$ cat src/rtl/seq_marker_tx.sv
// ============================================================================
// Module      : seq_marker_tx
// Description : Serial frame transmitter. It sends a "101" sync marker and
//               then a parallel word MSB first, one bit per clock.
//               Define SEQ_MARKER_TX_GUARD_EN to add a trailing guard 0 bit.
// Revision    : 1.0 - initial release
// ============================================================================
`default_nettype none

module seq_marker_tx #(
  parameter int DATA_W = 8
) (
  input  logic              clk,
  input  logic              rst_n,
  input  logic [DATA_W-1:0] din,
  input  logic              din_valid,
  output logic              din_ready,
  output logic              x,
  output logic              busy,
  output logic              frame_done
);

  localparam int              CNT_W    = (DATA_W > 1) ? $clog2(DATA_W) : 1;
  localparam logic [CNT_W-1:0] CNT_LAST = CNT_W'(DATA_W - 1);

  typedef enum logic [2:0] {
    IDLE  = 3'd0,
    MK1   = 3'd1,
    MK0   = 3'd2,
    MK2   = 3'd3,
    DATA  = 3'd4
`ifdef SEQ_MARKER_TX_GUARD_EN
    , GUARD = 3'd5
`endif
  } state_t;

  state_t             state_q, state_d;
  logic [DATA_W-1:0]  sh_q, sh_d;
  logic [CNT_W-1:0]   cnt_q, cnt_d;
  logic               x_q, x_d;
  logic               busy_q, busy_d;
  logic               ready_q, ready_d;
  logic               done_q, done_d;
  logic               accept;
`ifndef SEQ_MARKER_TX_GUARD_EN
  logic               last_d;
`endif

  // Outputs are decoded from the next state and registered, so x stays a
  // pure Moore output and ready_q always reflects the current slot.
  always_comb begin
    accept  = din_valid && ready_q;
    state_d = state_q;
    sh_d    = sh_q;
    cnt_d   = cnt_q;

    case (state_q)
      IDLE: begin
        if (accept) begin
          state_d = MK1;
          sh_d    = din;
          cnt_d   = CNT_LAST;
        end
      end
      MK1: state_d = MK0;
      MK0: state_d = MK2;
      MK2: state_d = DATA;
      DATA: begin
        if (cnt_q != '0) begin
          sh_d  = sh_q << 1;
          cnt_d = cnt_q - 1'b1;
        end else begin
`ifdef SEQ_MARKER_TX_GUARD_EN
          state_d = GUARD;
`else
          state_d = accept ? MK1 : IDLE;
          if (accept) begin
            sh_d  = din;
            cnt_d = CNT_LAST;
          end
`endif
        end
      end
`ifdef SEQ_MARKER_TX_GUARD_EN
      GUARD: begin
        state_d = accept ? MK1 : IDLE;
        if (accept) begin
          sh_d  = din;
          cnt_d = CNT_LAST;
        end
      end
`endif
      default: state_d = IDLE;
    endcase

    case (state_d)
      MK1, MK2: x_d = 1'b1;
      DATA:     x_d = sh_d[DATA_W-1];
      default:  x_d = 1'b0;
    endcase

    busy_d = (state_d != IDLE);
`ifdef SEQ_MARKER_TX_GUARD_EN
    ready_d = (state_d == IDLE) || (state_d == GUARD);
    done_d  = (state_d == GUARD);
`else
    last_d  = (state_d == DATA) && (cnt_d == '0);
    ready_d = (state_d == IDLE) || last_d;
    done_d  = last_d;
`endif
  end

  always_ff @(posedge clk or negedge rst_n) begin
    if (!rst_n) begin
      state_q <= IDLE;
      sh_q    <= '0;
      cnt_q   <= '0;
      x_q     <= 1'b0;
      busy_q  <= 1'b0;
      ready_q <= 1'b1;
      done_q  <= 1'b0;
    end else begin
      state_q <= state_d;
      sh_q    <= sh_d;
      cnt_q   <= cnt_d;
      x_q     <= x_d;
      busy_q  <= busy_d;
      ready_q <= ready_d;
      done_q  <= done_d;
    end
  end

  assign x          = x_q;
  assign busy       = busy_q;
  assign din_ready  = ready_q;
  assign frame_done = done_q;

endmodule

`default_nettype wire

$ cat config.mk
export PLATFORM = ihp-sg13g2
export DESIGN_NAME = seq_marker_tx
export DESIGN_NICKNAME = d
export VERILOG_FILES = /design/src/rtl/seq_marker_tx.sv
export SDC_FILE = /design/constraint.sdc
export NUM_CORES = 1
export LEC_CHECK = 0
export BUFFER_PORTS_ARGS = -buffer_cell sg13g2_buf_4
export CAP_MARGIN = 20
export CELL_PAD_IN_SITES_DETAIL_PLACEMENT = 2
export CELL_PAD_IN_SITES_GLOBAL_PLACEMENT = 2
export CORE_MARGIN = 25
export CORE_UTILIZATION = 37
export CTS_BUF_LIST = sg13g2_buf_16
export CTS_CLUSTER_DIAMETER = 50
export DETAILED_ROUTE_END_ITERATION = 8
export GPL_TIMING_DRIVEN = 0
export PLACE_DENSITY_LB_ADDON = 0.2
export SLEW_MARGIN = 20
export SYNTH_ARGS = -nofsm -noshare
export SYNTH_HDL_FRONTEND = slang
export SYNTH_SLANG_ARGS = --single-unit
$ cat constraint.sdc
create_clock -name clk -period 1.1 [get_ports clk]
set_input_delay 0.11 -clock clk [delete_from_list [all_inputs] [get_ports clk]]
set_output_delay 0.11 -clock clk [all_outputs]
set_load 0.005 [all_outputs]
==> metrics.txt, run 1 <==
status=finished clean; nets=146; Worst-Skew Late Latency=130 ps; Setup WS pre-CTS=-64.3 ps; fraction of layout cells with a size suffix above 1=29.6%; all-layer global routing usage=4.22%; Min-Delay Path Class=in2async; crit path time final=1050 ps; Worst Path Max Fanout=8; Final Slew Violations=0; GPL Wtd Cong=0.488; port buffer count=14; Reg clk slew, reported paths=20 ps; final wirelength=4040 um; mean post-synth cell area=17.0 um2; Max Cap Viol=0; Synth cell types=28; RSZ-0062 raised after global routing=true; initial DRC count=51; Slew @ Worst Pin=258 ps; VDD IR max=6.82 mV; post-synthesis cell count=104; CTS Buf Count=5; Syn Nets=115; clk buf depth=2; crit path buf inv count=2; DIE HEIGHT=119 um; Initial Util=40.2%; CTS Sinks=18; IO Count=15; power per cell area=1460 nW/um2; setup TNS=0 ps; total area of sequential cells=887 um2; Hold-fix buffers, CTS=0; core box area=4410 um2; Leak Pwr=148 nW; HPWL Detailed=2960 um; Synth-to-Final Area Change=30.0%; largest net degree at the start of global routing=9; TAP cells=0; routed vias/inst=6.29; DR DRC count=0; final cycle utilization of the critical path=95.2%; Die ar.=14200 um2; crit path max-delay cell type=nand2b_2; Crit Path Class=reg2reg; Antenna Cells=0; Cell Area, Synth=1770 um2; crit end category=register; synthesized flop and latch total=18; row count=17; Slew Limit Headroom=89.7%; crit path launch type=register; gr ovfl total=0; first-pass GRT wire length=6470 um; filler cell count=269; CP arrival=1030 ps; area of the multi-input gates=740 um2; Vias=849; max-fanout violation count=0; TritonCTS clock tree=built; clk root buf=buf_16; Tot Pwr=3.37 mW; Yosys Warn Count=1; Fmax=0.955 GHz; Routed WL per cell=29.9 um; Req. time, crit path=1080 ps; Setup WS post-layout=52.5 ps; clk_skew=3.08 ps; initial antenna violation count=0; DR pass1 iterations=4; Setup Viol. Count Final=0; sequential cell area fraction in the yosys report=49.8%; Hold Vio Cnt, Final=0; vias in the first global route=949; Top delay family on crit path=compound AO/OA/AOI/OAI gates; chip width=119 um; H-tree depth=2; number of routed nets with antenna violations=0; critical-path cell list=buf_4, buf_2, a21oi_2, nand2b_2, a221oi_1; Worst R2R Setup Slack=50 ps; max incr delay on CP=210 ps
==> final timing paths <==
| path | start | end | depth (start not counted) |
|---|---|---|---|
| worst min-delay path | rst_n | x$_DFF_PN0_ | 1 |
| worst min register to register | sh_q[7]$_DFF_PN0_ | x$_DFF_PN0_ | 2 |
| max in group asynchronous | rst_n | busy$_DFF_PN0_ | 2 |
| min in group clk | din[0] | sh_q[0]$_DFFE_PN0P_ | 3 |
| worst max register to register | state_q[2]$_DFF_PN0_ | sh_q[7]$_DFF_PN0_ | 5 |
| worst max-delay path | state_q[2]$_DFF_PN0_ | sh_q[7]$_DFF_PN0_ | 5 |
==> cells in the mapped netlist, drive strengths merged <==
master	number	area [um2]
or2	1	9.07
nand2	4	29.0
a21oi	5	56.2
a21o	1	12.7
xnor2	1	14.5
nand2b	3	38.1
nor2b	1	12.7
nor3	3	27.2
a221oi	4	58.1
buf	6	92.5
mux2	3	56.2
nand3b	3	38.1
or3	1	14.5
o21ai	13	118
nor2	6	47.2
dfrbpq	18	882
nor4	1	21.8
inv	11	59.9
and2	4	36.3
a22oi	7	75.9
nand3	8	72.6
==> registers in the layout, summed over array words and instances, names as in the netlist <==
| register | cells |
|---|---|
| din_ready | 1 |
| frame_done | 1 |
| busy | 1 |
| x | 1 |
| sh_q | 8 |
| cnt_q | 3 |
| state_q | 3 |
==> routing by layer <==
layer,global-route usage (%),wire length [um],vias to the layer above
Metal1,-,-,443
Metal2,10.4,2210,402
Metal3,6.86,1820,4
Metal4,0,10,0
Metal5,0,0,-
==> metrics by stage <==
step           hold WS (ps)  utilization, %  cells  area, um2
2_1_floorplan           207               -    104       1770
3_3_place_gp            289            44.8    118       1980
3_5_place_dp            294            45.8    124       2020
4_1_cts                 172            51.4    131       2270
5_1_grt                 173            52.2    135       2300
6_report                177            52.2    135       2300
==> cells in the final DEF (no fill, tap or decap), drive strengths merged <==
cell and instances:
a21o 1, or2 1, xnor2 1, a221oi 4, or3 1, buf 35, a22oi 7, mux2 3
nand3b 3, a21oi 5, nand2 4, and2 4, o21ai 13, inv 13, nor3 3, nand3 8
nor2 6, nand2b 3, nor4 1, dfrbpq 18, nor2b 1
==> logic make-up (layout without fill, tap and decap cells) <==
| logic type | after synthesis | count (layout) | synth area share, % |
|---|---|---|---|
| simple gates | 35 | 35 | 19.6 |
| mux | 3 | 3 | 3.17 |
| xor+xnor | 1 | 1 | 0.819 |
| flops | 18 | 18 | 49.8 |
| compound gates | 30 | 30 | 18.1 |
| buf+inv | 17 | 48 | 8.60 |
==> where the power goes <==
part	internal, mW	total [mW]	switching [mW]
Combinational	0.521	1.06	0.542
Sequential	1.29	1.42	0.127
Clock	0.666	0.893	0.227
==> worst register-to-register path: cells and delay by family (launching register included) <==
kind | cells | stage delay, ps
AND/OR/NAND/NOR | 1 | 210
buffers and inverters | 2 | 220
flip-flops | 1 | 170
AO/OA/AOI/OAI | 2 | 310
==> area by class of cell <==
cell class	count	area share [%]
buffer	6	4.02
clock buffer	5	9.84
clock inverter	2	0.472
inverter	11	2.68
multi-input combinational	69	32.1
sequential	18	38.5
timing repair buffer	24	12.4
==> repair_timing <==
action / CTS / global route
endpoints found under the setup margin: 5 / 3
pin swaps: 0 / 2
resized for setup: 6 / 2
setup buffers: 0 / 4
No activity file was read; power rests on OpenSTA's default activity.
==> inputs of run 2 (changes only) <==
- CELL_PAD_IN_SITES_DETAIL_PLACEMENT: 2 -> unset
- CELL_PAD_IN_SITES_GLOBAL_PLACEMENT: 2 -> unset
- CORE_AREA: unset -> 25 25 88 91
- CORE_MARGIN: 25 -> unset
- CORE_UTILIZATION: 37 -> unset
- DIE_AREA: unset -> 0 0 113 116
==> run 2 against run 1 <==
Net effect: clock skew fell by 2.4 ps; cell count rose by 0.74%; cell area rose by 0.39%; die area fell by 7.8%; critical path depth rose by 1; first-iteration DRC count rose by 7.8%; largest cell class unchanged; highest routed layer unchanged.
==> metrics.txt, run 2 (same netlist as run 1, synthesis figures left out) <==
status=finished clean; Initial Util=44.2%; number of routed nets with antenna violations=0; Setup Viol. Count Final=0; routed vias/inst=6.32; Hold-fix buffers, CTS=0; length in cells of the worst reg-to-reg path=6; clk root buf=buf_16; TAP cells=0; Tot Pwr=3.33 mW; Max Cap Viol=0; crit path max-delay cell type=dfrbpq_2; first-pass GRT wire length=5490 um; port buffer count=14; Logic pwr share=31.0%; max reg flops=8; initial antenna violation count=0; max incr delay on CP=210 ps; crit path buf inv count=2; most common cell after layout, fill and taps aside=buf_4; clock network fraction of total power=26.5%; Final Util=57.7%; HPWL Detailed=2470 um; CP arrival=1010 ps; filler cell count=217; commonest non-fill, non-tap cells in the layout=buf_4, dfrbpq_1, o21ai_1, inv_1; Min-Delay Path Class=in2async; fraction of layout cells with a size suffix above 1=30.1%; Die ar.=13100 um2; Antenna Cells=0; Hold Vio Cnt, Final=0; H-tree depth=2; all-layer global routing usage=3.87%; final wirelength=3360 um; VDD IR max=19.4 mV; Reg clk slew, reported paths=20 ps; Largest regs=sh_q (8), cnt_q (3), state_q (3); final cycle utilization of the critical path=91.8%; Worst Path Max Fanout=8; Net Sw Power=843 uW; CTS Sinks=18; crit path launch type=register; initial DRC count=55; DR pass1 iterations=4; Placed Cells incl. Taps=124; critical-path cell list=or3_2, buf_4, buf_4, and2_2, nor4_2, a221oi_1; crit end category=register; Final Slew Violations=0; switch share=25.3%; GPL Wtd Cong=0.472; Slew @ Worst Pin=243 ps; clk buf depth=2; Synth-to-Final Area Change=30.5%; Req. time, crit path=1100 ps; Slew Limit Headroom=90.3%; nets=147; DIE HEIGHT=116 um; core box area=4010 um2; power per cell area=1440 nW/um2; Sequential Power Share=42.5%; Routed WL per cell=24.7 um; Leak Pwr=125 nW; Worst-Skew Late Latency=130 ps; reg2reg end=sh_q[7]$_DFF_PN0_; largest register by flop count=sh_q; most used cell, CP=buf_4; Worst R2R Setup Slack=90 ps; RSZ-0062 raised after global routing=false; gr ovfl total=0; chip width=113 um; largest net degree at the start of global routing=9; vias in the first global route=852; fin cells=136; CTS Buf Count=5; row count=17; clk_skew=0.678 ps; Fmax=0.990 GHz; Vias=860; TritonCTS clock tree=built; Critical R2R Launch=cnt_q[0]$_DFF_PN0_; Crit Path Class=reg2reg; IO Count=15; DR DRC count=0; max-fanout violation count=0; Top delay family on crit path=simple AND/OR/NAND/NOR gates; P_int=2.48 mW; crit path time final=1010 ps
## run 2: changes by cell type in the layout (fill, tap and decap cells not counted)
| cell | change |
|---|---|
| buf_1 | -1 |
| buf_2 | +2 |
| inv_1 | +1 |
| inv_2 | -1 |
## run 2: worst max-delay path by stage
stage                         startpoint                   to  slack (ps)  cells past startpoint
detailed placement    cnt_q[0]$_DFF_PN0_    sh_q[7]$_DFF_PN0_         -40                      6
global placement      cnt_q[0]$_DFF_PN0_    sh_q[7]$_DFF_PN0_         110                      5
floorplan             cnt_q[1]$_DFF_PN0_    sh_q[7]$_DFF_PN0_         200                      5
CTS                   cnt_q[0]$_DFF_PN0_    sh_q[7]$_DFF_PN0_          10                      6
global route        state_q[2]$_DFF_PN0_  sh_q[1]$_DFFE_PN0P_           7                      7
finish                cnt_q[0]$_DFF_PN0_    sh_q[7]$_DFF_PN0_          90                      6
## run 2: layout make-up
cell class,count,area (um2),share of cell area [%]
inverters,11,59.9,2.59
repair buffers,25,296,12.8
clock buffers,5,227,9.80
plain buffers,6,92.5,4.00
flip-flops and latches,18,887,38.4
clock inverters,2,10.9,0.471
multi-input cells,69,740,32.0
## run 2: power by group through the flow
| stage | logic, mW | clock network (mW) | registers, mW |
|---|---|---|---|
| global route | 1.14 | 0.925 | 1.44 |
| global placement | 0.926 | 0 | 1.40 |
| finish | 1.03 | 0.883 | 1.41 |
| floorplan | 0.700 | 0 | 1.38 |
| CTS | 0.978 | 0.897 | 1.40 |
| detailed placement | 0.963 | 0 | 1.40 |
## run 2: per-stage QoR
stage / setup TNS [ps] / cell area [um2] / setup WS [ps] / hold slack, ps
after global placement: 0 / 1980 / 112 / 290
after global routing: 0 / 2310 / 6.85 / 165
after detailed placement: -64.4 / 2020 / -42.5 / 286
after CTS: 0 / 2260 / 11.2 / 165
after floorplan: 0 / 1770 / 195 / 207
final: 0 / 2310 / 89.8 / 171
## run 2: what timing repair did
action	4_1_cts	5_1_grt
endpoints found under the hold margin	0	0
resized for setup	3	5
setup buffers	0	5
pin swaps	0	2
setup endpoints to repair	3	6
## run 2: routing by layer
metal   vias up  track usage (%)  routed length [um]
Metal5        -                0                   0
Metal4        0                0                  66
Metal3       17             5.52                1400
Metal2      394             10.5                1900
Metal1      449                -                   -
==> inputs of run 3 (changes only) <==
- REMOVE_ABC_BUFFERS: unset -> 1
==> run 3 against run 2 <==
Net effect: register-to-register slack barely moved; first-iteration DRC count fell by 45%; sequential power barely moved; worst hold slack got worse by 19 ps; wire length fell by 1.5%; non-clock buffer count fell by 1.
==> metrics.txt, run 3 (same netlist as run 1, synthesis figures left out) <==
initial DRC count=30; Setup crit start=cnt_q[0]$_DFF_PN0_; Vias=838; Worst-Skew Late Latency=130 ps; Placement Cell Area=1950 um2; gr ovfl total=0; fin area=2280 um2; Req. time, crit path=1110 ps; RSZ-0062 raised after global routing=false; HPWL Detailed=2410 um; most common cell after layout, fill and taps aside=buf_4; TritonCTS clock tree=built; hold_ws=152 ps; routed vias/inst=6.21; length in cells of the worst reg-to-reg path=5; Fmax=0.976 GHz; Synth-to-Final Area Change=28.6%; Final Util=56.8%; Crit Path Class=reg2reg; first-pass GRT wire length=5360 um; vias in the first global route=860; VDD IR max=6.74 mV; row count=17; crit path launch type=register; Largest regs=sh_q (8), cnt_q (3), state_q (3); largest register by flop count=sh_q; Final Slew Violations=0; Initial Util=44.2%; final wirelength=3310 um; port buffer count=14; final cycle utilization of the critical path=93.2%; all-layer global routing usage=3.74%; Worst Path Max Fanout=8; Routed WL per cell=24.5 um; fin cells=135; DR DRC count=0; Antenna Cells=0; Placed Cells incl. Taps=121; crit end category=register; nets=146; IO Count=15; Reg clk slew, reported paths=20 ps; DIE HEIGHT=116 um; Critical Path End=sh_q[4]$_DFFE_PN0P_; Slew @ Worst Pin=231 ps; Worst R2R Setup Slack=80 ps; Die ar.=13100 um2; largest net degree at the start of global routing=9; fraction of layout cells with a size suffix above 1=27.4%; Hold Vio Cnt, Final=0; power per cell area=1440 nW/um2; Hold-fix buffers, CTS=0; CTS Buf Count=5; chip width=113 um; Tot Pwr=3.27 mW; core box area=4010 um2; GPL Wtd Cong=0.489; H-tree depth=2; Max Cap Viol=0; clk_skew=1.03 ps; Critical R2R Launch=cnt_q[0]$_DFF_PN0_; Min-Delay Path Class=in2reg; status=finished clean; clk root buf=buf_16; TAP cells=0; crit path time final=1020 ps; Leak Pwr=125 nW; max reg flops=8; number of routed nets with antenna violations=0; Setup Viol. Count Final=0; clk buf depth=2; CTS Sinks=18; max-fanout violation count=0; initial antenna violation count=0; CP arrival=1030 ps; commonest non-fill, non-tap cells in the layout=buf_4, o21ai_1, inv_1, dfrbpq_1, buf_1; reg2reg end=sh_q[4]$_DFFE_PN0P_; Slew Limit Headroom=90.8%; DR pass1 iterations=4
## run 3: layout make-up
class                           count  area (um2)
Fill cell                         223        1730
Sequential cell                    18         891
Multi-Input combinational cell     69         740
Timing Repair Buffer               30         350
Clock buffer                        5         227
Inverter                           11        59.9
Clock inverter                      2        10.9
## run 3: how the worst min path moves through the flow
stage / startpoint / endpoint / cells after the start
after floorplan: rst_n / busy$_DFF_PN0_ / 0
after global placement: sh_q[0]$_DFFE_PN0P_ / sh_q[0]$_DFFE_PN0P_ / 2
after detailed placement: sh_q[0]$_DFFE_PN0P_ / sh_q[0]$_DFFE_PN0P_ / 2
after CTS: din[0] / sh_q[0]$_DFFE_PN0P_ / 3
after global routing: din[0] / sh_q[0]$_DFFE_PN0P_ / 3
final: din[0] / sh_q[0]$_DFFE_PN0P_ / 3
## run 3: through the flow
stage / worst slack (ps) / TNS (ps)
finish: 75.2 / 0
global route: 12.5 / 0
CTS: 5.20 / 0
detailed placement: -154 / -732
global placement: 5.97 / 0
floorplan: 147 / 0
## run 3: routing by layer
metal,global-route usage (%),wire length (um),vias to the layer above
Metal4,0,29,0
Metal5,0,0,-
Metal2,10.0,1930,388
Metal3,5.40,1350,7
Metal1,-,-,443
## run 3: where the power goes
part	switching, mW	internal (mW)
Clock	0.223	0.666
Sequential	0.141	1.30
Combinational	0.468	0.478
## run 3: critical path: stages (launching register included)
cell and delay, ps:
dfrbpq_2 210, or3_2 190, buf_4 100, a21o_2 180, o21ai_1 130, a22oi_1 80
## run 3: what timing repair did
action / CTS / global route
setup buffers: 3 / 4
hold endpoints to repair: 0 / 0
pin swaps: 0 / 2
resized for setup: 6 / 7
setup endpoints to repair: 11 / 9
